File: src/rtl/instruction_fetch_unit_pkg.sv
// Shared definitions for the instruction fetch unit.
// Holds the instruction width, the PC-select encodings used by the control
// unit, the fetch FSM state codes and a small word-alignment helper.
package instruction_fetch_unit_pkg;

  localparam int INSTR_W = 32;

  // PC-select encodings driven by the control unit
  localparam logic [1:0] PC_SEL_NEXT = 2'b00;  // pc + 4
  localparam logic [1:0] PC_SEL_REL  = 2'b01;  // pc + (K << 2)
  localparam logic [1:0] PC_SEL_REG  = 2'b10;  // register target (BR)
  localparam logic [1:0] PC_SEL_HALT = 2'b11;  // stop fetching

  typedef enum logic [1:0] {
    ST_IDLE  = 2'd0,
    ST_FETCH = 2'd1,
    ST_EXEC  = 2'd2,
    ST_HALT  = 2'd3
  } fetch_state_t;

  // Clear the byte-offset bits so a register target lands on a word boundary
  function automatic logic [63:0] align_word(input logic [63:0] addr);
    return {addr[63:2], 2'b00};
  endfunction

endpackage

File: src/rtl/instruction_fetch_unit_pc_next_logic.sv
// Next-PC computation for the instruction fetch unit (purely combinational).
// Ports:
//   i_pc            current instruction address
//   i_pc_sel        control-unit PC select (NEXT / REL / REG / HALT)
//   i_k             sign-extended branch offset in words
//   i_reg_a         register branch target
//   o_next_pc       address of the next instruction to fetch
//   o_misalign_hit  register target had non-zero byte-offset bits
module pc_next_logic
  import instruction_fetch_unit_pkg::*;
(
  input  logic [63:0] i_pc,
  input  logic [1:0]  i_pc_sel,
  input  logic [63:0] i_k,
  input  logic [63:0] i_reg_a,
  output logic [63:0] o_next_pc,
  output logic        o_misalign_hit
);

  logic signed [63:0] w_k_signed;
  logic signed [63:0] w_k_bytes;

  assign w_k_signed = $signed(i_k);
  // Word offset to byte offset; wraps mod 2^64 like the rest of the PC math
  assign w_k_bytes  = w_k_signed <<< 2;

  always_comb begin
    o_next_pc      = i_pc;
    o_misalign_hit = 1'b0;
    case (i_pc_sel)
      PC_SEL_NEXT: o_next_pc = i_pc + 64'd4;
      PC_SEL_REL:  o_next_pc = i_pc + $unsigned(w_k_bytes);
      PC_SEL_REG: begin
        o_next_pc      = align_word(i_reg_a);
        o_misalign_hit = |i_reg_a[1:0];
      end
      default:     o_next_pc = i_pc;  // halt keeps the PC
    endcase
  end

endmodule

File: src/rtl/instruction_fetch_unit.sv
// Instruction fetch unit: fetches 32-bit instructions over a req/ack
// handshake, holds each one stable for the multi-state control unit and
// advances the PC according to the control unit's PC select on completion.
// Ports:
//   clock, reset        rising-edge clock, asynchronous active-high reset
//   imem_req/addr       fetch request and address (addr = pc low bits)
//   imem_ack/rdata      memory response, only honoured in FETCH
//   instruction/valid   instruction register towards the control unit
//   instr_done          control unit finished the current instruction
//   pc_sel, k_in        next-PC select and word branch offset
//   reg_a_in            register branch target
//   pc, pc_plus4        current address and link value
//   halted, misalign    halt reached / sticky unaligned register target
//   instr_count         retired instruction counter (wraps)
module instruction_fetch_unit
  import instruction_fetch_unit_pkg::*;
#(
  parameter logic [63:0] RESET_PC  = 64'h0,
  parameter int          ADDR_BITS = 64,
  parameter int          CNT_BITS  = 32
) (
  input  logic                 clock,
  input  logic                 reset,
  output logic                 imem_req,
  output logic [ADDR_BITS-1:0] imem_addr,
  input  logic                 imem_ack,
  input  logic [INSTR_W-1:0]   imem_rdata,
  output logic [INSTR_W-1:0]   instruction,
  output logic                 instr_valid,
  input  logic                 instr_done,
  input  logic [1:0]           pc_sel,
  input  logic [63:0]          k_in,
  input  logic [63:0]          reg_a_in,
  output logic [63:0]          pc,
  output logic [63:0]          pc_plus4,
  output logic                 halted,
  output logic                 misalign,
  output logic [CNT_BITS-1:0]  instr_count
);

  fetch_state_t        r_state;
  logic [63:0]         r_pc;
  logic [INSTR_W-1:0]  r_instr;
  logic                r_valid;
  logic                r_req;
  logic                r_halted;
  logic                r_misalign;
  logic [CNT_BITS-1:0] r_count;

  fetch_state_t        w_state_nxt;
  logic [63:0]         w_pc_nxt;
  logic [INSTR_W-1:0]  w_instr_nxt;
  logic                w_valid_nxt;
  logic                w_req_nxt;
  logic                w_halted_nxt;
  logic                w_misalign_nxt;
  logic [CNT_BITS-1:0] w_count_nxt;

  logic [63:0]         w_next_pc;
  logic                w_misalign_hit;

  pc_next_logic u_pc_next (
    .i_pc           (r_pc),
    .i_pc_sel       (pc_sel),
    .i_k            (k_in),
    .i_reg_a        (reg_a_in),
    .o_next_pc      (w_next_pc),
    .o_misalign_hit (w_misalign_hit)
  );

  // State and registered outputs
  always_ff @(posedge clock or posedge reset) begin
    if (reset) begin
      r_state    <= ST_IDLE;
      r_pc       <= RESET_PC;
      r_instr    <= '0;
      r_valid    <= 1'b0;
      r_req      <= 1'b0;
      r_halted   <= 1'b0;
      r_misalign <= 1'b0;
      r_count    <= '0;
    end else begin
      r_state    <= w_state_nxt;
      r_pc       <= w_pc_nxt;
      r_instr    <= w_instr_nxt;
      r_valid    <= w_valid_nxt;
      r_req      <= w_req_nxt;
      r_halted   <= w_halted_nxt;
      r_misalign <= w_misalign_nxt;
      r_count    <= w_count_nxt;
    end
  end

  // Next-state and next-output logic
  always_comb begin
    w_state_nxt    = r_state;
    w_pc_nxt       = r_pc;
    w_instr_nxt    = r_instr;
    w_valid_nxt    = r_valid;
    w_req_nxt      = r_req;
    w_halted_nxt   = r_halted;
    w_misalign_nxt = r_misalign;
    w_count_nxt    = r_count;

    case (r_state)
      ST_IDLE: begin
        // First edge out of reset starts fetching; a stray ack here is ignored
        w_state_nxt = ST_FETCH;
        w_req_nxt   = 1'b1;
      end

      ST_FETCH: begin
        w_req_nxt = 1'b1;
        if (imem_ack) begin
          w_instr_nxt = imem_rdata;
          w_valid_nxt = 1'b1;
          w_req_nxt   = 1'b0;
          w_state_nxt = ST_EXEC;
        end
      end

      ST_EXEC: begin
        // Instruction and PC stay frozen until the control unit completes
        if (instr_done) begin
          w_count_nxt = r_count + CNT_BITS'(1);
          w_valid_nxt = 1'b0;
          if (pc_sel == PC_SEL_HALT) begin
            w_req_nxt    = 1'b0;
            w_halted_nxt = 1'b1;
            w_state_nxt  = ST_HALT;
          end else begin
            w_pc_nxt       = w_next_pc;
            w_misalign_nxt = r_misalign | w_misalign_hit;
            // Request goes out on the same edge to keep 2 cycles/instruction
            w_req_nxt      = 1'b1;
            w_state_nxt    = ST_FETCH;
          end
        end
      end

      ST_HALT: begin
        w_req_nxt    = 1'b0;
        w_valid_nxt  = 1'b0;
        w_halted_nxt = 1'b1;
      end

      default: begin
        w_state_nxt = ST_IDLE;
        w_req_nxt   = 1'b0;
        w_valid_nxt = 1'b0;
      end
    endcase
  end

  assign imem_req    = r_req;
  assign imem_addr   = r_pc[ADDR_BITS-1:0];
  assign instruction = r_instr;
  assign instr_valid = r_valid;
  assign pc          = r_pc;
  assign pc_plus4    = r_pc + 64'd4;
  assign halted      = r_halted;
  assign misalign    = r_misalign;
  assign instr_count = r_count;

endmodule

File: config.mk
export PLATFORM = asap7
export DESIGN_NAME = instruction_fetch_unit
export DESIGN_NICKNAME = d
export VERILOG_FILES = /design/src/rtl/instruction_fetch_unit_pkg.sv /design/src/rtl/instruction_fetch_unit_pc_next_logic.sv /design/src/rtl/instruction_fetch_unit.sv
export SDC_FILE = /design/constraint.sdc
export NUM_CORES = 1
export LEC_CHECK = 0
export ABC_AREA = 0
export BUFFER_PORTS_ARGS = -buffer_cell BUFx2_ASAP7_75t_R
export CAP_MARGIN = 20
export CORE_MARGIN = 0.75
export CORE_UTILIZATION = 59
export CORNER = TC
export CTS_CLUSTER_DIAMETER = 8
export CTS_CLUSTER_SIZE = 12
export DETAILED_ROUTE_END_ITERATION = 10
export PLACE_DENSITY = 0.84
export REMOVE_ABC_BUFFERS = 1
export SLEW_MARGIN = 20
export SYNTH_ARGS = -nofsm -noshare
export SYNTH_HDL_FRONTEND = slang
export SYNTH_HIERARCHICAL = 1
export SYNTH_MINIMUM_KEEP_SIZE = 0
export SYNTH_SLANG_ARGS = --single-unit
File: constraint.sdc
# times in ps, capacitances in fF
create_clock -name clock -period 975 [get_ports clock]
set_input_delay 195 -clock clock [delete_from_list [all_inputs] [get_ports clock]]
set_output_delay 195 -clock clock [all_outputs]
set_load 0.5 [all_outputs]
File: asap7_excerpts/config.mk
# Excerpt of asap7/config.mk
# The design's config.mk overrides what is set with ?=.
export DONT_USE_CELLS          = *x1p*_ASAP7* *xp*_ASAP7*
export DONT_USE_CELLS          += SDF* ICG*
export IO_PLACER_H             ?= M4
export IO_PLACER_V             ?= M5
export PLACE_DENSITY ?= 0.60
export MIN_ROUTING_LAYER       ?= M2
export MIN_CLK_ROUTING_LAYER   ?= M4
export MAX_ROUTING_LAYER       ?= M7
File: asap7_excerpts/tech.lef
# Excerpt of asap7/lef/asap7_tech_1x_201209.lef
LAYER M2
  TYPE ROUTING ;
  DIRECTION HORIZONTAL ;
  WIDTH 0.018 ;
  PITCH 0.045 0.036 ;
END M2
LAYER M3
  TYPE ROUTING ;
  DIRECTION VERTICAL ;
  PITCH 0.036 ;
  WIDTH 0.018 ;
END M3
LAYER M4
  TYPE ROUTING ;
  DIRECTION HORIZONTAL ;
  PITCH 0.048 ;
  WIDTH 0.024 ;
END M4
LAYER M5
  TYPE ROUTING ;
  DIRECTION VERTICAL ;
  PITCH 0.048 ;
  WIDTH 0.024 ;
END M5
LAYER M6
  TYPE ROUTING ;
  DIRECTION HORIZONTAL ;
  PITCH 0.064 ;
  WIDTH 0.032 ;
END M6
LAYER M7
  TYPE ROUTING ;
  DIRECTION VERTICAL ;
  PITCH 0.064 ;
  WIDTH 0.032 ;
  TYPE ROUTING ;
  DIRECTION VERTICAL ;
END M7
# Excerpt of asap7/lef/asap7sc7p5t_28_R_1x_220121a.lef
SITE asap7sc7p5t
  CLASS CORE ;
  SIZE 0.054 BY 0.270 ;
END asap7sc7p5t
File: asap7_excerpts/setRC.tcl
# Excerpt of asap7/setRC.tcl
# kohm/um and fF/um, for estimates until the routed wires are extracted.
set_layer_rc -layer M2 -resistance 4.62311E-02 -capacitance 1.84542E-01
set_layer_rc -layer M3 -resistance 3.63251E-02 -capacitance 1.53955E-01
set_layer_rc -layer M4 -resistance 2.03083E-02 -capacitance 1.89434E-01
set_layer_rc -layer M5 -resistance 1.93005E-02 -capacitance 1.71593E-01
set_layer_rc -layer M6 -resistance 1.18619E-02 -capacitance 1.76146E-01
set_layer_rc -layer M7 -resistance 1.25311E-02 -capacitance 1.47030E-01
set_wire_rc -signal -resistance 3.23151E-02 -capacitance 1.73323E-01
set_wire_rc -clock -resistance 5.13971E-02 -capacitance 1.44549E-01
File: asap7_excerpts/cells.lib
/* Parts of the Liberty data used for synthesis and timing (excerpt, values as in the source). It
   holds, for a selection of cell families, the type with the most instances after synthesis (run
   1). It also covers part of the worst setup path after synthesis (run 1). Delay tables are given
   for some arcs of that path. The other tables are samples, cut to their first index points. All
   files have the units and conditions of the first. Everything else is left out. */
/* asap7/lib/NLDM/asap7sc7p5t_AO_RVT_TT_nldm_211120.lib.gz */
library (asap7sc7p5t_AO_RVT_TT_nldm_211120) {
  delay_model : table_lookup;
  capacitive_load_unit (1,ff);
  leakage_power_unit : "1pW";
  time_unit : "1ps";
  voltage_unit : "1V";
  nom_temperature : 25;
  nom_voltage : 0.7;
  operating_conditions (PVT_0P7V_25C) {
    process : 1;
    temperature : 25;
    voltage : 0.7;
  }
  power_lut_template (power_template_7x7_x1) {
    variable_1 : input_transition_time;
    variable_2 : total_output_net_capacitance;
  }
  cell (AO21x1_ASAP7_75t_R) {
    area : 0.08748;
    leakage_power () {
      value : 121.333;
    }
    pin (Y) {
      direction : output;
      function : "(A1 * A2) + (B)";
      internal_power () {
        related_pin : "B";
        when : "(!A1 * !A2)";
        rise_power (power_template_7x7_x1) {
          index_1 ("5, 10, 20");
          index_2 ("0.72, 1.44");
          values ( \
            "0.101072, 0.105126", \
            "0.096912, 0.100737", \
            "0.092836, 0.0960597" \
          );
        }
      }
    }
    pin (A1) {
      direction : input;
      capacitance : 0.556025;
    }
    pin (A2) {
      direction : input;
      capacitance : 0.57002;
    }
    pin (B) {
      direction : input;
      capacitance : 0.570737;
    }
  }
}
/* asap7/lib/NLDM/asap7sc7p5t_INVBUF_RVT_TT_nldm_220122.lib.gz */
library (asap7sc7p5t_INVBUF_RVT_TT_nldm_211120) {
  lu_table_template (delay_template_7x7_x1) {
    variable_1 : input_net_transition;
    variable_2 : total_output_net_capacitance;
  }
  cell (BUFx2_ASAP7_75t_R) {
    area : 0.0729;
    leakage_power () {
      value : 136.426;
    }
    pin (Y) {
      direction : output;
      function : "A";
    }
    pin (A) {
      direction : input;
      capacitance : 0.534279;
    }
  }
  cell (BUFx3_ASAP7_75t_R) {
    area : 0.08748;
    pin (Y) {
      direction : output;
      function : "A";
      timing () {
        related_pin : "A";
        timing_sense : positive_unate;
        timing_type : combinational;
        cell_fall (delay_template_7x7_x1) {
          index_1 ("5, 10, 20, 40, 80, 160, 320");
          index_2 ("1.44, 2.88, 5.76, 11.52, 23.04, 46.08, 92.16");
          values ( \
            "16.6395, 18.8667, 22.6254, 29.2754, 41.9648, 67.0208, 116.975", \
            "18.3329, 20.5664, 24.3236, 30.9962, 43.6936, 68.7655, 118.733", \
            "22.0225, 24.2364, 27.9728, 34.4761, 47.1618, 72.2073, 122.171", \
            "28.2286, 30.5576, 34.4179, 41.1153, 53.6814, 78.6843, 128.637", \
            "36.802, 39.3076, 43.3931, 50.3196, 63.009, 88.0221, 137.98", \
            "48.5232, 51.374, 55.7983, 62.9923, 75.8811, 100.929, 150.946", \
            "64.3952, 67.6884, 72.6856, 80.5673, 93.6845, 118.575, 168.232" \
          );
        }
      }
    }
    pin (A) {
      direction : input;
      capacitance : 0.62959;
    }
  }
  cell (INVx1_ASAP7_75t_R) {
    area : 0.04374;
    leakage_power () {
      value : 51.1588;
    }
    pin (Y) {
      direction : output;
      function : "!A";
    }
    pin (A) {
      direction : input;
      capacitance : 0.619928;
    }
  }
}
/* asap7/lib/NLDM/asap7sc7p5t_OA_RVT_TT_nldm_211120.lib.gz */
library (asap7sc7p5t_OA_RVT_TT_nldm_211120) {
  lu_table_template (delay_template_7x7_x1) {
    variable_1 : input_net_transition;
    variable_2 : total_output_net_capacitance;
  }
  power_lut_template (power_template_7x7_x1) {
    variable_1 : input_transition_time;
    variable_2 : total_output_net_capacitance;
  }
  cell (OA211x2_ASAP7_75t_R) {
    area : 0.11664;
    pin (Y) {
      direction : output;
      function : "(A1 * B * C) + (A2 * B * C)";
      timing () {
        related_pin : "A2";
        timing_sense : positive_unate;
        timing_type : combinational;
        cell_rise (delay_template_7x7_x1) {
          index_1 ("5, 10, 20, 40, 80, 160, 320");
          index_2 ("1.44, 2.88, 5.76, 11.52, 23.04, 46.08, 92.16");
          values ( \
            "25.6202, 29.7488, 36.6536, 48.8495, 71.9812, 117.597, 208.579", \
            "26.9436, 31.0814, 37.9788, 50.1807, 73.312, 118.939, 209.918", \
            "29.9906, 34.1595, 41.0495, 53.2659, 76.3967, 122.02, 213", \
            "35.6082, 39.7212, 46.6285, 58.8418, 81.9002, 127.527, 218.516", \
            "43.3734, 47.622, 54.6366, 67.0652, 90.2958, 135.911, 226.918", \
            "53.8112, 58.2052, 65.3006, 77.6609, 101.165, 146.851, 237.911", \
            "66.3498, 71.3217, 78.7288, 91.3359, 114.407, 160.049, 251.19" \
          );
        }
      }
    }
    pin (A1) {
      direction : input;
      capacitance : 0.488092;
    }
    pin (A2) {
      direction : input;
      capacitance : 0.516908;
    }
    pin (B) {
      direction : input;
      capacitance : 0.393812;
    }
    pin (C) {
      direction : input;
      capacitance : 0.404454;
    }
  }
  cell (OA21x2_ASAP7_75t_R) {
    area : 0.10206;
    leakage_power () {
      value : 177.822;
    }
    pin (Y) {
      direction : output;
      function : "(A1 * B) + (A2 * B)";
      internal_power () {
        related_pin : "B";
        when : "(!A1 * A2)";
        rise_power (power_template_7x7_x1) {
          index_1 ("5, 10, 20");
          index_2 ("1.44, 2.88");
          values ( \
            "0.171632, 0.179926", \
            "0.167973, 0.176017", \
            "0.163838, 0.167562" \
          );
        }
      }
    }
    pin (A1) {
      direction : input;
      capacitance : 0.554684;
    }
    pin (A2) {
      direction : input;
      capacitance : 0.584891;
    }
    pin (B) {
      direction : input;
      capacitance : 0.572654;
    }
  }
}
/* asap7/lib/NLDM/asap7sc7p5t_SIMPLE_RVT_TT_nldm_211120.lib.gz */
library (asap7sc7p5t_SIMPLE_RVT_TT_nldm_211120) {
  lu_table_template (delay_template_7x7_x1) {
    variable_1 : input_net_transition;
    variable_2 : total_output_net_capacitance;
  }
  cell (OR3x1_ASAP7_75t_R) {
    area : 0.08748;
    leakage_power () {
      value : 98.7865;
    }
    pin (Y) {
      direction : output;
      function : "(A) + (B) + (C)";
    }
    pin (A) {
      direction : input;
      capacitance : 0.591509;
    }
    pin (B) {
      direction : input;
      capacitance : 0.553062;
    }
    pin (C) {
      direction : input;
      capacitance : 0.553348;
    }
  }
  cell (OR5x1_ASAP7_75t_R) {
    area : 0.11664;
    pin (Y) {
      direction : output;
      function : "(A) + (B) + (C) + (D) + (E)";
      timing () {
        related_pin : "D";
        timing_sense : positive_unate;
        timing_type : combinational;
        cell_fall (delay_template_7x7_x1) {
          index_1 ("5, 10, 20, 40, 80, 160, 320");
          index_2 ("0.72, 1.44, 2.88, 5.76, 11.52, 23.04, 46.08");
          values ( \
            "44.6908, 49.2115, 56.4954, 68.3549, 88.8618, 127.063, 201.907", \
            "45.8259, 50.3696, 57.6235, 69.4994, 90.048, 128.197, 203.048", \
            "47.8468, 52.3726, 59.6515, 71.5095, 92.0576, 130.219, 205.047", \
            "51.3961, 55.9351, 63.1926, 75.0521, 95.6129, 133.757, 208.621", \
            "56.8545, 61.5112, 68.937, 80.9289, 101.544, 139.736, 214.59", \
            "64.6444, 69.4907, 77.1637, 89.4684, 110.467, 149.096, 224.027", \
            "76.0607, 81.3462, 89.5397, 102.439, 123.923, 162.694, 238.036" \
          );
        }
      }
    }
    pin (A) {
      direction : input;
      capacitance : 0.516661;
    }
    pin (B) {
      direction : input;
      capacitance : 0.469667;
    }
    pin (C) {
      direction : input;
      capacitance : 0.468006;
    }
    pin (D) {
      direction : input;
      capacitance : 0.468636;
    }
    pin (E) {
      direction : input;
      capacitance : 0.505944;
    }
  }
}
---- Word-level counts from Yosys, hierarchy flattened ----
Index checks and enable logic that the tools add are counted.
storage, ports and cells
  bits in registers ....................... 134
  input port bits ......................... 166
  output and inout bits ................... 260
  word-level logic and storage cells ...... 52
operators by class
  add/sub/neg operators ................... 3
  equality and inequality tests ........... 9
  mux-type cells .......................... 16
  bitwise gates (word level) .............. 2
  reduce and logical (&&, ||, !) cells .... 14
operator list
  kind                                                 count
  one-hot mux 64 bit (3 select lines)                  1
  adder 64 x 3 -> 64 bit, second input constant        1
  adder 64 bit                                         1
  adder 32 x 1 -> 32 bit, second input constant        1
  AND reduction 3 bit                                  4
  nonzero test 3 bit                                   3
  equality test 2 bit, second input constant           4
  two-way mux 1 bit                                    8
  two-way mux 2 bit                                    3
  != test 2 bit, second input constant                 3
  one-hot mux 2 bit (3 select lines)                   1
  equality test 2 x 1 -> 1 bit, second input constant  2
  zero test 2 bit                                      2
  one-hot mux 1 bit (4 select lines)                   1
  AND reduction 2 bit                                  2
  AND reduction 4 bit                                  1
  one-hot mux 1 bit (3 select lines)                   1
  one-hot mux 1 bit (2 select lines)                   1
  nonzero test 2 bit                                   1
  OR reduction 2 bit                                   1
  NOT 1 bit                                            1
  OR 1 bit                                             1

---- Logic depth before layout (Yosys ltp) ----
Gate-level depths: netlist (run 1).
  depth in word-level cells ............... 4
  depth in mapped cells ................... 23
  gate-level depth less buffers ........... 14

---- By module ----
Netlist (run 1), hierarchy kept.
modules (own cells, without submodules)
  module                  instances  cells each  area each (µm²)
  pc_next_logic           1          1845        188.986
  instruction_fetch_unit  1          836         113.010

---- Least setup slack after synthesis (run 1) ----
OpenSTA, ideal clock, no wires.
  path type ............................... input -> register
  start ................................... input pc_sel[0]
  end ..................................... register r_pc[56] (netlist: imem_addr[56])
  setup time .............................. 8.5 ps
  arrival time ............................ 917.8 ps
  required time ........................... 966.5 ps
  slack ................................... 48.7 ps
  stages .................................. 23
  cells stage by stage .................... BUFx6f -> BUFx3 -> BUFx3 -> BUFx2 -> BUFx2 -> BUFx2 -> BUFx2 -> BUFx2 -> AND3x1 -> FAx1 -> AO221x1 -> AO22x1 -> OA211x2 -> BUFx3 -> OR5x1 -> AOI211x1 -> OA211x2 -> BUFx2 -> NOR3x1 -> OR4x1 -> AO221x1 -> OR2x2 -> OA21x2
on the way
  elaborated cells between the ends (all ways) .. 8
  classes of those cells .................. eq/ne: 3; mux: 1; bitwise: 1; reduce/logical: 3
RTL lines
  what                                               RTL line                                    text
  start: declaration                                 instruction_fetch_unit.sv:31                input logic [1:0] pc_sel,
  equality test 2 bit, or another cell as far along  instruction_fetch_unit_pc_next_logic.sv:30  case (i_pc_sel)
  one-hot mux 64 bit (3 select lines) *              instruction_fetch_unit_pc_next_logic.sv:30
  via w_next_pc[56]                                  instruction_fetch_unit.sv:59                logic [63:0] w_next_pc;
  end signal: assignment                             instruction_fetch_unit.sv:84                r_pc <= w_pc_nxt;
  end: declaration                                   instruction_fetch_unit.sv:42                logic [63:0] r_pc;
The timed path passes the listed nets; every way through them passes the cells marked *.
A chain may end at the register's enable or synchronous reset.

---- Worst setup path after layout (run 1) ----
Ends and elaborated chain as after synthesis.

---- The excerpt's cells in the synthesized netlist (run 1) ----
instances and area
  cell type                      count  area of all instances (µm²)
  INVx1                          272    11.897
  BUFx2                          259    18.881
  AO21x1                         217    18.983
  OA21x2                         197    20.106
  OR3x1                          174    15.222
  OA211x2                        122    14.230
  OR5x1                          35     4.082
  BUFx3                          12     1.050
  types not in the excerpt (42)  1393   197.544
  all cells                      2681   301.996

---- Slew, load and delay along the worst setup path after synthesis (run 1) ----
OpenSTA, ideal clock, no wires.
launch
  path type ............................... input -> register
  input arrival ........................... 195.0 ps
arc by arc
  cell type  arc       edge in and out  slew at the input (ps)  fanout  load (fF)  cell delay (ps)
  BUFx6f     A to Y    rise to rise     0.0                     9       9.08       17.8
  BUFx3      A to Y    rise to rise     17.6                    10      7.32       28.3
  BUFx3      A to Y    rise to rise     25.5                    10      5.06       27.4
  BUFx2      A to Y    rise to rise     19.3                    10      5.10       29.9
  BUFx2      A to Y    rise to rise     26.2                    10      5.24       32.2
  BUFx2      A to Y    rise to rise     26.9                    10      6.06       34.1
  BUFx2      A to Y    rise to rise     30.4                    10      6.72       36.4
  BUFx2      A to Y    rise to rise     33.3                    10      8.90       41.5
  AND3x1     A to Y    rise to rise     42.7                    1       2.00       37.7
  FAx1       B to CON  rise to fall     24.2                    5       3.84       40.0
  AO221x1    C to Y    fall to fall     64.7                    3       1.37       45.7
  AO22x1     B2 to Y   fall to fall     17.5                    2       1.46       31.1
  OA211x2    A1 to Y   fall to fall     16.1                    1       0.63       32.1
  BUFx3      A to Y    fall to fall     12.8                    8       5.38       24.9
  OR5x1      D to Y    fall to fall     16.7                    2       1.43       51.7
  AOI211x1   A2 to Y   fall to rise     21.6                    4       2.85       29.5
  OA211x2    A2 to Y   rise to rise     45.9                    1       0.53       34.1
  BUFx2      A to Y    rise to rise     11.1                    5       4.50       26.0
  NOR3x1     B to Y    rise to fall     23.6                    1       0.57       15.8
  OR4x1      D to Y    fall to fall     16.5                    1       0.44       37.3
  AO221x1    A2 to Y   fall to fall     12.0                    1       0.51       30.1
  OR2x2      A to Y    fall to fall     10.8                    1       0.57       22.8
  OA21x2     B to Y    fall to fall     8.4                     1       0.56       16.3
end of the path
  arrival time ............................ 917.8 ps
  required time ........................... 966.5 ps
  slack ................................... 48.7 ps

==> results.md, run 1 <==
Route:
- The via total after detailed routing is 27,800.
- The number of violations reported at the end of detailed-routing iteration 0 is 766.
- The routed wire length is 8820 µm.
- The remaining antenna violation count is 0.
- The post-route DRC violation count is 0.
- The routed length per placed instance is 2.78 µm.
- In the detailed route, the total length drawn on M4 is 1490 µm.
- The routed length on M2 is 2750 µm.
- Dividing the detail-routed via count by the number of cells gives 8.77.
- The detailed-routing iteration count for the pre-antenna-repair pass is 5.
- The M3 routed wirelength is between 4000 and 5000 µm.

Clocking:
- Clock-pin slew was measured on the worst setup and hold paths at 15 ps.
- For this design, the CTS-stage hold fixing added 0 buffers.
- The H-tree generated during clock tree synthesis spans 4 levels.
- TritonCTS built the clock tree.
- The tree is rooted in a BUFx8_ASAP7_75t_R.
- The clock drives about 130 sinks.
- Gates resized during post-CTS repair numbered 0.
- TritonCTS created 17 clock buffers.
- Buffers added to address setup during post-CTS repair amount to 0.
- The later pin in the worst-skew pair is clocked with a latency of 90 ps.
- The deepest clock path buffer count is 2.

Flow run:
- The number of maximum-capacitance violations is 0.

Synthesis:
- In this run, synthesis produced a sequential element count of 134.
- The cell type with the highest aggregate area in the netlist is DFFASRHQNx1_ASAP7_75t_R.
- Of the total synthesized cell area, the portion taken by AND, OR, NAND and NOR gates is 0.294.
- Of the total synthesized cell area, the portion taken by full adders, half adders and majority gates is 0.0159.
- For this run, asynchronously set or reset flops after synthesis account for 1.00.
- In the synthesized netlist, the cells that appear most often are 272 x INVx1_ASAP7_75t_R, 259 x BUFx2_ASAP7_75t_R, 217 x AO21x1_ASAP7_75t_R.
- The netlist uses 50 different library cells.
- The leading register cell type out of synthesis is DFFASRHQNx1_ASAP7_75t_R.
- The cell area that synthesis handed to floorplanning was between 300 and 400 µm².
- Ranked by total cell area, the synthesized netlist is headed by DFFASRHQNx1_ASAP7_75t_R 17%, XNOR2x2_ASAP7_75t_R 9.2%, OA21x2_ASAP7_75t_R 6.7%, AO21x1_ASAP7_75t_R 6.3%, BUFx2_ASAP7_75t_R 6.3%.
- Of the total synthesized cell area, the portion taken by XOR and XNOR cells is 0.0974.
- The synthesized-area fraction occupied by ao, oa, aoi and oai cells was 0.314.
- The average cell area after synthesis is 0.113 µm².
- Of the post-synthesis cell area, the dominant cell type holds 0.168.
- Synthesis produced a netlist whose cell count is 2,681.
- The largest family of logic cells by synthesized area is compound AO/OA/AOI/OAI gates.
- Of the synthesized area, sequential elements account for 0.168.
- By instance count, the leading cell after synthesis is INVx1_ASAP7_75t_R.
- The number of warnings reported in the yosys synthesis log is 33.

STA:
- The count of endpoints failing hold in the final timing report is 0.
- Headroom to the max-slew limit came out at 0.188.
- The post-route clock skew is 16.2 ps.
- The final critical path time including I/O delays and setup is 821 ps.
- The number of pins exceeding their max-slew limit in the final report came to 0.
- The final number of setup-violating endpoints is 0.
- Setup repair after global routing left no endpoint under its margin.
- The peak clock frequency supported by timing is between 1 and 1.5 GHz.
- For the pin with the worst max-slew slack, the measured transition is 260 ps.
- The final period utilization is 0.843.
- The final-layout setup total negative slack is 0 ps.

Critical path:
- In this run the register-to-register setup slack is 307 ps.
- The kind of critical path is in2reg.
- In this run the worst setup path begins at pc_sel[0].
- The signal arrival time at the worst endpoint is 887 ps.
- For the worst setup path, the data required time is 1040 ps.
- STA classifies the critical path startpoint as an input port.
- Along the worst path, the maximum fanout reaches just over 60.
- The reg-to-reg critical path endpoint is imem_addr[63].
- In this design, the stage delay of the slowest critical-path cell is 80 ps.
- On the critical path, the stage with the largest delay is an instance of INVx5_ASAP7_75t_R.
- Together, buffers and inverters on the worst path number 2.
- Traced cell by cell, the critical path runs through BUFx5 > INVx5 > OA31x2 > FAx1 > AO221x1 > AO22x1 > OA211x2 > OR5x1 > AOI211x1 > OA211x2 > NOR3x1 > OR4x1 > AO221x1 > OR2x2 > OA21x2.
- The path depth of the worst reg2reg path is 14.
- The startpoint of the worst register-to-register path is imem_addr[16].
- STA classifies the critical path endpoint as a flip-flop.
- The cell class contributing the biggest share of worst-path delay is compound AO/OA/AOI/OAI gates.

Die:
- The effective utilization at floorplan is 0.597.
- The row count is 83.
- The floorplan step set the die width to 24.1 µm.
- The floorplan step defined a core boundary enclosing 506 µm².
- The chip height is 24.1 µm.
- 426 I/O pins were placed.
- The floorplan step defined a die boundary enclosing 582 µm².

Finish:
- The share of cells above drive strength 1 is 0.447.
- The share of the core filled with cells in the final layout is 0.658.
- Across the whole layout, storage elements account for a little over 50 µm².
- The layout-stage area growth over the synthesis result is 10.2%.
- The area occupied by multi-input gates is 218 µm².
- The number of fillers in the final layout is about 2,700.
- The net count reported at finish is 3,162.
- The antenna diode count is 0.

Global routing:
- Across every metal layer, demand over resource in global routing totals 0.176.
- The pin count of the biggest net entering global routing is 79.
- Summed over all layers, the global routing overflow is 0.
- The first global-routing pass estimated 13,200 µm of wire.
- The via count of the first global-routing pass came to 24,500.

Power and ir drop:
- The reported leakage power is between 200 and 300 nW.
- In this run the power density over the cells is 5290 nW/µm².
- The worst-case IR drop observed on VDD is 2110 µV.

Placement:
- The HPWL after detailed placement is ~6600 µm.
- The final weighted congestion in routability-driven placement is 0.654.
- During placement, the flow inserted port buffers numbering 423.

Hold path:
- The instance count along the most critical hold path is 1.
- The capture endpoint of the worst hold path is halted.
- The startpoint identified for the worst hold timing path is halted.
- The class of the tightest hold or removal check is reg2reg.

Outcome:
- The flow ran to the end, and the final reports show no timing, DRC or antenna violations.
## area by class of cell
cell class / instances / area share
Clock buffer: 19 / 0.0171
Clock inverter: 13 / 0.00841
Inverter: 274 / 0.0365
Multi-Input combinational cell: 1993 / 0.654
Sequential cell: 134 / 0.153
Tap cell: 166 / 0.0145
Tie cell: 134 / 0.0176
Timing Repair Buffer: 441 / 0.0989
## report_power, final
group	switching (W)	internal [W]	leakage, nW	total [W]
clock	0.0000966	0.000134	11.0	0.000230
combinational	0.000596	0.000614	230	0.00121
sequential	0.0000794	0.000242	23.6	0.000321
total	0.000772	0.000989	265	0.00176
## layout by cell type (no fill, tap or decap), drive strengths merged, types with 15 or more instances in the layout
| cell | netlist | layout |
|---|---|---|
| AO32 | 39 | 39 |
| OR2 | 143 | 143 |
| AND3 | 66 | 66 |
| AND4 | 15 | 15 |
| MAJ | 35 | 35 |
| NOR3 | 18 | 18 |
| INV | 274 | 281 |
| TIEHI | 1 | 134 |
| OA21 | 197 | 197 |
| OA211 | 122 | 122 |
| XNOR2 | 178 | 178 |
| OR4 | 125 | 125 |
| AOI21 | 34 | 34 |
| BUF | 279 | 460 |
| OAI21 | 64 | 64 |
| NOR2 | 64 | 64 |
| AND2 | 130 | 130 |
| DFFASRHQN | 134 | 134 |
| OR3 | 175 | 175 |
| OR5 | 35 | 35 |
| NAND2 | 168 | 168 |
| OA31 | 15 | 15 |
| AO22 | 45 | 45 |
| AO21 | 217 | 217 |
| OA221 | 19 | 19 |
## cells by family after synthesis
group                      after synthesis
AOI/OAI and AO/OA                      820
xor gates and xnor gates               183
and+or+nand+nor                        954
adders and majority gates               36
DFF                                    134
buffers and inverters                  553
other                                    1
## registers in the layout, indices dropped and copies added, names as in the netlist
name and flops:
halted 1, imem_addr 64, imem_req 1, instr_count 32
instr_valid 1, instruction 32, misalign 1, r_state 2
## how the worst max path moves through the flow
stage,endpoint,depth (start not counted),slack [ps]
global route,imem_addr[56],15,151
global placement,imem_addr[56],15,121
CTS,imem_addr[56],15,196
floorplan,imem_addr[51],13,46
detailed placement,imem_addr[56],15,117
finish,imem_addr[56],15,154
## worst register-to-register path, delay by kind of cell (launching register included)
family	cells	stage delay, ps
compound gates	8	282
simple gates	4	161
xor+xnor	1	58
flops	1	85
buf+inv	1	78
## through the flow
stage	power (W)	hold slack [ps]	std cells	cell area, µm²	setup WS [ps]
global route	0.00181	59.8	3174	333	151
floorplan	0.00120	53.8	2535	287	45.7
detailed placement	0.00151	57.6	3142	324	117
CTS	0.00175	57.2	3174	333	196
global placement	0.00150	56.0	3142	324	121
finish	0.00176	57.8	3174	333	154
## metal layers
| layer | global-route usage | vias up | share of wire |
|---|---|---|---|
| M3 | 0.349 | 2887 | 0.47 |
| M5 | 0.0536 | 4 | 0.045 |
| M6 | 0 | 0 | 0.00045 |
| M1 | - | 9901 | - |
| M7 | 0 | - | 0 |
| M4 | 0.0705 | 389 | 0.17 |
| M2 | 0.390 | 14700 | 0.31 |
Power figures use the tool's default switching activity.
==> inputs of run 2 (changes only) <==
Settings changed: CORE_UTILIZATION 59 to 53, PLACE_DENSITY 0.84 to 0.79.
Clock period 975 ps to 740 ps, I/O delays scaled along.
==> run 2 against run 1 <==
Critical path depth grew 1; final area increased by 0.78%; sequential cell count did not move; critical path type unchanged; critical endpoint is now imem_addr[49].
==> results.md, run 2 (synthesis gave the netlist of run 1 again) <==
Route:
- The via total after detailed routing is 27,700 (was 27,800).
- The M3 routed wirelength is 4300 µm (was 4170 µm).
- The number of violations reported at the end of detailed-routing iteration 0 is 909 (was 766).
- The routed length on M2 is 2910 µm (was 2750 µm).
- The length of routed M4 wiring is 1370 µm (was 1490 µm).
- The detailed-routing iteration count for the pre-antenna-repair pass is 4 (was 5).
- The post-route DRC violation count is 0 (unchanged).
- The routed length per placed instance came to 2.80 µm (was 2.78 µm).
- The vias per cell is 8.66 (was 8.77).
- The remaining antenna violation count was 0 (unchanged).
- The routed wire length was 8970 µm (was 8820 µm).

Power and ir drop:
- The worst-case vdd ir drop came to 2290 µV (was 2110 µV).
- The reported leakage power is 269 nW (was 265 nW).
- The total power draw is 0.00233 W (was 0.00176 W).
- The total power per unit cell area was 6950 nW/µm² (was 5290 nW/µm²).

Die:
- The number of top-level pins is 426 (unchanged).
- The effective utilization at floorplan is 0.534 (was 0.597).
- The die width is 25.4 µm (was 24.1 µm).
- The core footprint came to 566 µm² (was 506 µm²).
- The chip height came to 25.4 µm (was 24.1 µm).
- The die outline area came to 644 µm² (was 582 µm²).
- The row count was 88 (was 83).

Finish:
- The most common library cell in the layout ignoring fill and taps is BUFx2_ASAP7_75t_R (unchanged).
- The share of the core filled with cells in the final layout came to 0.593 (was 0.658).
- Most used cells in the layout excluding fill and tap cells: 421 x BUFx2_ASAP7_75t_R, 270 x INVx1_ASAP7_75t_R, 216 x AO21x1_ASAP7_75t_R (unchanged).
- The post-route standard cell area excluding fillers is 336 µm² (was 333 µm²).
- The share of cells above drive strength 1 is 0.450 (was 0.447).
- The antenna diode count is 0 (unchanged).
- The sequential cell area came to 50.8 µm² (unchanged).
- The net count reported at finish is 3,181 (was 3,162).
- The number of fillers in the final layout was 3,014 (was 2,682).
- The flip-flop count of the largest register, all copies and words added was 64 (unchanged).
- The area occupied by multi-input gates was 218 µm² (unchanged).
- The layout-stage area growth over the synthesis result is 11.1% (was 10.2%).

Clocking:
- The clock root buffer master is BUFx8_ASAP7_75t_R (unchanged).
- The clock slew at the register clock pins of the worst setup and hold paths is 14 ps (was 15 ps).
- The deepest clock path buffer count was 2 (unchanged).
- The number of setup buffers added after CTS is 0 (unchanged).
- The clock tree from TritonCTS is done (unchanged).
- The maximum level of the CTS H-tree is 4 (unchanged).
- The total of cells resized after clock tree synthesis was 0 (unchanged).
- The number of clock sinks came to 134 (unchanged).
- The clock buffer count from CTS came to 17 (unchanged).
- The number of hold buffers added after cts is 0 (unchanged).
- The clock latency on the worst-skew pair is 95 ps (was 90 ps).

Global routing:
- The total track usage came to 0.162 (was 0.176).
- The pin count of the biggest net entering global routing was 73 (was 79).
- The via count of the first global-routing pass is 24,300 (was 24,500).
- The sum of overflow across all layers after global routing was 0 (unchanged).
- The first-pass GRT wire length is 13,300 µm (was 13,200 µm).

Placement:
- The count of buffers from port buffering is 423 (unchanged).
- The instance area at placement came to 327 µm² (was 324 µm²).
- The final weighted congestion in routability-driven placement was 0.623 (was 0.654).
- The HPWL after detailed placement is 6730 µm (was 6590 µm).

STA:
- In the finished design, the share of the clock period the worst path needs comes to 0.895.
- The worst hold slack across all endpoints was 56.1 ps (was 57.8 ps).
- The post-route clock skew is 22.9 ps (was 16.2 ps).
- The peak clock frequency supported by timing is 1.51 GHz.
- The count of endpoints failing hold in the final timing report is 0 (unchanged).
- The final-layout setup total negative slack is 0 ps (unchanged).
- The final number of setup-violating endpoints is 0 (unchanged).
- Setup repair after global routing missed its margin: false (unchanged).
- The pin slew with the least headroom to its limit is 232 ps (was 260 ps).
- The worst slew margin relative to its limit is 0.276 (was 0.188).
- The number of pins exceeding their max-slew limit in the final report came to 0 (unchanged).
- Subtracting the final worst setup slack from the clock period gives 662 ps.

Critical path:
- The path depth of the worst reg2reg path is 14 (unchanged).
- The setup slack on the worst flop-to-flop path is 95 ps (was 307 ps).
- Cell-by-cell trace of the critical path: BUFx5 > INVx5 > BUFx6f > BUFx3 > OR4x1 > OA221x2 > OR2x2 > OR2x2 > OR2x2 > OAI21x1 > AOI221x1 > AND3x1 > NOR3x1 > AND4x1 > OR2x2 > OA21x2 (was BUFx5 > INVx5 > OA31x2 > FAx1 > AO221x1 > AO22x1 > OA211x2 > OR5x1 > AOI211x1 > OA211x2 > NOR3x1 > OR4x1 > AO221x1 > OR2x2 > OA21x2).
- The sort of element at the end of the critical path is a flip-flop (unchanged).
- The cell type of the slowest stage on the worst timing path is AOI221x1_ASAP7_75t_R (was INVx5_ASAP7_75t_R).
- The maximum fanout along the worst path is 32 (was 61).
- The peak per-stage delay on the critical path was 54 ps (was 80 ps).
- The kind of critical path was in2reg (unchanged).
- The startpoint of the worst register-to-register path was imem_addr[22] (was imem_addr[16]).
- The kind of launch point of the worst setup path is an input port (unchanged).
- The most prevalent standard cell on the critical path is OR2x2_ASAP7_75t_R.
- The reg-to-reg critical path endpoint was imem_addr[55] (was imem_addr[63]).
- The required time at the worst-slack endpoint is 794 ps (was 1040 ps).
- The signal arrival time at the worst endpoint is 715 ps (was 887 ps).

Outcome:
- Outcome: finished, final reports clean (unchanged).

Hold path:
- The capture endpoint of the worst hold path is halted (unchanged).
- The origin of the worst min-delay path is halted (unchanged).
- The class of the tightest hold or removal check is reg2reg (unchanged).
- The instance count along the most critical hold path is 1 (unchanged).

Flow run:
- The number of maximum-capacitance violations is 0 (unchanged).
==> run 2: per-stage QoR <==
step	worst slack [ps]	instances
4_1_cts	104	3202
5_1_grt	77.9	3203
6_report	78.0	3203
3_5_place_dp	23.0	3170
2_1_floorplan	-142	2535
3_3_place_gp	28.5	3170
==> run 2: power by group <==
| part | total [W] | internal (W) | switching, W | leakage (nW) |
|---|---|---|---|---|
| Clock | 0.000303 | 0.000169 | 0.000134 | 10.9 |
| Sequential | 0.000423 | 0.000318 | 0.000105 | 23.6 |
| Combinational | 0.00160 | 0.000816 | 0.000787 | 234 |
| Total | 0.00233 | 0.00130 | 0.00103 | 269 |
==> run 2: area by class of cell <==
class	count	share of cell area
Inverter	274	0.0362
Timing Repair Buffer	460	0.106
Tie cell	134	0.0175
Tap cell	176	0.0153
Clock inverter	15	0.00865
Multi-Input combinational cell	1993	0.649
Sequential cell	134	0.151
Clock buffer	17	0.0158
==> run 2: layer usage <==
layer,GRT usage,vias up,part of all wire
M3,0.321,2595,0.48
M1,-,9939,-
M4,0.0564,377,0.15
M2,0.366,14800,0.32
M6,0,0,0
M5,0.0470,2,0.042
M7,0,-,0
==> run 2: how the worst max path moves through the flow <==
stage	from	cells past startpoint	slack, ps	end
global placement	pc_sel[0]	15	28	imem_addr[56]
detailed placement	pc_sel[0]	15	23	imem_addr[56]
floorplan	pc_sel[1]	13	-142	imem_addr[51]
global route	pc_sel[0]	16	78	imem_addr[49]
CTS	imem_addr[22]	14	104	imem_addr[63]
finish	pc_sel[0]	16	78	imem_addr[49]
==> run 2: worst max-delay path: cells and delay by family <==
family | cells | cell delay, ps
AND/OR/NAND/NOR | 8 | 219
AO/OA/AOI/OAI | 4 | 159
buffers and inverters | 4 | 147
==> inputs of run 3 (changes only) <==
Settings changed: ABC_AREA 0 to 1, CORE_MARGIN 0.75 to 1, CORE_UTILIZATION 53 to 52.
==> run 3 against run 2 <==
Register-to-register slack improved by 160 ps; power shrank 2.6%; cell count is 7.6% lower; first-iteration DRC count is 68% lower; die area fell by 7.0%; critical path type is now reg2out.
==> results.md, run 3 <==
Die:
- The row count is 82 (was 88).
- The number of top-level pins is 426 (unchanged).
- The die outline area is 599 µm² (was 644 µm²).
- The effective utilization at floorplan is 0.529 (was 0.534).
- The core footprint is 496 µm² (was 566 µm²).
- The chip height came to 24.5 µm (was 25.4 µm).
- The die width is 24.5 µm (was 25.4 µm).

Clocking:
- The clock slew at the register clock pins of the worst setup and hold paths was 16 ps (was 14 ps).
- The clock buffer count from CTS is 17 (unchanged).
- The clock tree from TritonCTS is done (unchanged).
- The clock root buffer master is BUFx8_ASAP7_75t_R (unchanged).
- The maximum level of the CTS H-tree is 4 (unchanged).
- The clock latency on the worst-skew pair came to 82 ps (was 95 ps).
- The total of cells resized after clock tree synthesis was 0 (unchanged).
- The number of hold buffers added after cts is 0 (unchanged).
- The number of setup buffers added after CTS is 0 (unchanged).
- The deepest clock path buffer count came to 2 (unchanged).
- The number of clock sinks came to 134 (unchanged).

Power and ir drop:
- The part of the power in the clock network is 0.129 (was 0.130).
- The total power per unit cell area came to 7460 nW/µm² (was 6950 nW/µm²).
- The worst-case vdd ir drop was 3460 µV (was 2290 µV).
- The share of total power in sequential cells is 0.197 (was 0.182).
- The reported leakage power is 223 nW (was 269 nW).
- The proportion of total power due to net switching is 0.486 (was 0.440).
- The combinational cell fraction of total power is 0.674 (was 0.688).
- The total power draw is 0.00227 W (was 0.00233 W).
- The total internal power came to 0.00117 W (was 0.00130 W).
- The net switching power figure was 0.00110 W (was 0.00103 W).

Global routing:
- The global-route M4 utilization is 0.0444 (was 0.0564).
- The sum of overflow across all layers after global routing is 0 (unchanged).
- The M3 usage was 0.297 (was 0.321).
- The routing usage on M2 came to 0.318 (was 0.366).
- The total track usage was 0.145 (was 0.162).
- The layer with the highest usage was M2 (unchanged).
- The first-pass GRT wire length is 10,700 µm (was 13,300 µm).
- The via count of the first global-routing pass came to 19,800 (was 24,300).
- The pin count of the biggest net entering global routing came to 83 (was 73).

Critical path:
- The required time at the worst-slack endpoint came to 592 ps (was 794 ps).
- The signal arrival time at the worst endpoint was 416 ps (was 715 ps).
- The sort of element at the end of the critical path is a primary output (was flip-flop).
- The maximum fanout along the worst path came to 5 (was 32).
- The kind of launch point of the worst setup path is a flip-flop (was input port).
- The kind of critical path is reg2out (was in2reg).

STA:
- The worst slew margin relative to its limit was 0.217 (was 0.276).
- Setup repair after global routing missed its margin: false (unchanged).
- The count of endpoints failing hold in the final timing report is 0 (unchanged).
- The final-layout setup total negative slack is 0 ps (unchanged).
- The post-route clock skew is 7.91 ps (was 22.9 ps).
- The final critical path time including I/O delays and setup is 564 ps (was 662 ps).
- The final number of setup-violating endpoints was 0 (unchanged).
- The number of pins exceeding their max-slew limit in the final report was 0 (unchanged).
- The worst hold slack across all endpoints is 57.1 ps (was 56.1 ps).
- The pin slew with the least headroom to its limit is 250 ps (was 232 ps).
- The peak clock frequency supported by timing is 1.77 GHz (was 1.51 GHz).
- The final period utilization came to 0.763 (was 0.895).

Synthesis:
- The most frequently used cell type in the post-synthesis netlist is NOR2x1_ASAP7_75t_R (was INVx1_ASAP7_75t_R).
- The proportion of netlist area held by the largest area contributor was 0.193 (was 0.168).
- The cell type with the highest aggregate area in the netlist is DFFASRHQNx1_ASAP7_75t_R (unchanged).
- The synthesized instance count is 2,315 (was 2,681).
- The portion of the post-synthesis area used by sequential elements is 0.193 (was 0.168).
- The fraction of registers with async set/reset is 1.00 (unchanged).
- The post-synthesis instance area was 263 µm² (was 302 µm²).
- The leading register cell type out of synthesis is DFFASRHQNx1_ASAP7_75t_R (unchanged).
- The average cell area after synthesis is 0.113 µm² (about the same).
- Cells taking the most area after synthesis: DFFASRHQNx1_ASAP7_75t_R 19%, NOR2x1_ASAP7_75t_R 15%, OAI21x1_ASAP7_75t_R 11%, XOR2x2_ASAP7_75t_R 10%, NAND2x1_ASAP7_75t_R 10% (was DFFASRHQNx1_ASAP7_75t_R 17%, XNOR2x2_ASAP7_75t_R 9.2%, OA21x2_ASAP7_75t_R 6.7%, AO21x1_ASAP7_75t_R 6.3%, BUFx2_ASAP7_75t_R 6.3%).
- The number of warnings reported in the yosys synthesis log is 33 (unchanged).
- Ranking of synthesized cells by instance count: 437 x NOR2x1_ASAP7_75t_R, 328 x INVx1_ASAP7_75t_R, 310 x NAND2x1_ASAP7_75t_R (was 272 x INVx1_ASAP7_75t_R, 259 x BUFx2_ASAP7_75t_R, 217 x AO21x1_ASAP7_75t_R).
- The number of distinct standard cells referenced by the synthesized netlist is 37 (was 50).
- The synthesis-stage register bit count came to 134 (unchanged).

Route:
- The remaining antenna violation count is 0 (unchanged).
- The routed length per placed instance was 2.46 µm (was 2.80 µm).
- The routed wire length is 7280 µm (was 8970 µm).
- The detailed-routing iteration count for the pre-antenna-repair pass was 4 (unchanged).
- The number of violations reported at the end of detailed-routing iteration 0 is 295 (was 909).
- The post-route DRC violation count was 0 (unchanged).
- The via total after detailed routing is 21,500 (was 27,700).
- The vias per cell is 7.27 (was 8.66).

Placement:
- The HPWL after detailed placement is 6260 µm (was 6730 µm).
- The final weighted congestion in routability-driven placement came to 0.668 (was 0.623).
- The count of buffers from port buffering is 423 (unchanged).

Flow run:
- The number of maximum-capacitance violations is 0 (unchanged).

Finish:
- The most common library cell in the layout ignoring fill and taps is NOR2x1_ASAP7_75t_R (was BUFx2_ASAP7_75t_R).
- The number of fillers in the final layout is 2,666 (was 3,014).
- The net count reported at finish was 2,951 (was 3,181).
- The layout-stage area growth over the synthesis result was 15.9% (was 11.1%).
- The flip-flop count of the largest register, all copies and words added is 64 (unchanged).
- The share of cells above drive strength 1 is 0.281 (was 0.450).
- The share of the core filled with cells in the final layout is 0.613 (was 0.593).
- The antenna diode count is 0 (unchanged).
- Most used cells in the layout excluding fill and tap cells: 437 x NOR2x1_ASAP7_75t_R, 422 x BUFx2_ASAP7_75t_R, 327 x INVx1_ASAP7_75t_R (was 421 x BUFx2_ASAP7_75t_R, 270 x INVx1_ASAP7_75t_R, 216 x AO21x1_ASAP7_75t_R).

Hold path:
- The class of the tightest hold or removal check is reg2reg (unchanged).

Outcome:
- Outcome: finished, final reports clean (unchanged).
## run 3: cell count changes after synthesis, moves of 124 or more
cell	before	now
NOR2x1_ASAP7_75t_R	64	437
OAI21x1_ASAP7_75t_R	64	239
NAND2x1_ASAP7_75t_R	168	310
OR3x1_ASAP7_75t_R	174	5
OR4x1_ASAP7_75t_R	124	0
XOR2x2_ASAP7_75t_R	5	171
BUFx2_ASAP7_75t_R	259	108
XNOR2x2_ASAP7_75t_R	173	6
OR2x2_ASAP7_75t_R	143	1
OA21x2_ASAP7_75t_R	197	12
## run 3: cell families after synthesis
kind of cell             synth area share
AND/OR/NAND/NOR                     0.356
AO/OA/AOI/OAI                       0.240
buffers and inverters              0.0973
XOR/XNOR                            0.113
flip-flops                          0.193
adder cells (fa/ha/maj)          0.000777
other                            0.000167
## run 3: worst max-delay path, stage by stage (launching register included)
cell and delay [ps]:
DFFASRHQNx1_ASAP7_75t_R 84, NOR2x1_ASAP7_75t_R 40, NAND2x1_ASAP7_75t_R 31, NOR2x1_ASAP7_75t_R 25, NAND2x2_ASAP7_75t_R 28, NOR2x1_ASAP7_75t_R 35, AND2x2_ASAP7_75t_R 37, XOR2x1_ASAP7_75t_R 26
BUFx2_ASAP7_75t_R 23
## run 3: layout make-up
class	count	area (µm²)	area share
repair buffers	442	33.4	0.110
clock inverters	14	3.11	0.0102
flip-flops and latches	134	50.8	0.167
multi-input cells	1725	186	0.612
inverters	330	14.6	0.0480
tie cells	134	5.86	0.0193
well taps	164	4.78	0.0157
clock buffers	18	5.51	0.0181
## run 3: per-stage QoR
| step | cells | instance area, µm² | worst slack [ps] |
|---|---|---|---|
| 2_1_floorplan | 2323 | 257 | 13.0 |
| 3_3_place_gp | 2927 | 295 | 118 |
| 3_5_place_dp | 2927 | 295 | 111 |
| 4_1_cts | 2959 | 304 | 175 |
| 5_1_grt | 2961 | 304 | 163 |
| 6_report | 2961 | 304 | 176 |
## run 3: power by group through the flow
stage          clock [W]  combinational (W)  sequential (W)
6_report        0.000294            0.00153        0.000447
5_1_grt         0.000303            0.00160        0.000453
4_1_cts         0.000296            0.00152        0.000446
3_5_place_dp           0            0.00152        0.000449
3_3_place_gp           0            0.00150        0.000447
2_1_floorplan          0            0.00114        0.000434
## run 3: per-layer routing
metal | routed length (µm) | vias to the layer above | part of all wire
M1 | - | 8040 | -
M2 | 2380 | 11500 | 0.33
M3 | 3490 | 1727 | 0.48
M4 | 1040 | 302 | 0.14
M5 | 360 | 2 | 0.049
M6 | 0 | 2 | 0
M7 | 10 | - | 0.0014
## run 3: path summary, 6_finish.rpt
kind                                from  slack (ps)         endpoint  depth (start not counted)
max                        imem_addr[11]         176     pc_plus4[46]                          8
min                               halted          57           halted                          1
max reg2reg                 imem_addr[2]         252    imem_addr[62]                         14
min reg2reg                       halted          57           halted                          1
max in group asynchronous          reset         452     imem_addr[8]                          3
min in group asynchronous          reset          98  instruction[17]                          2
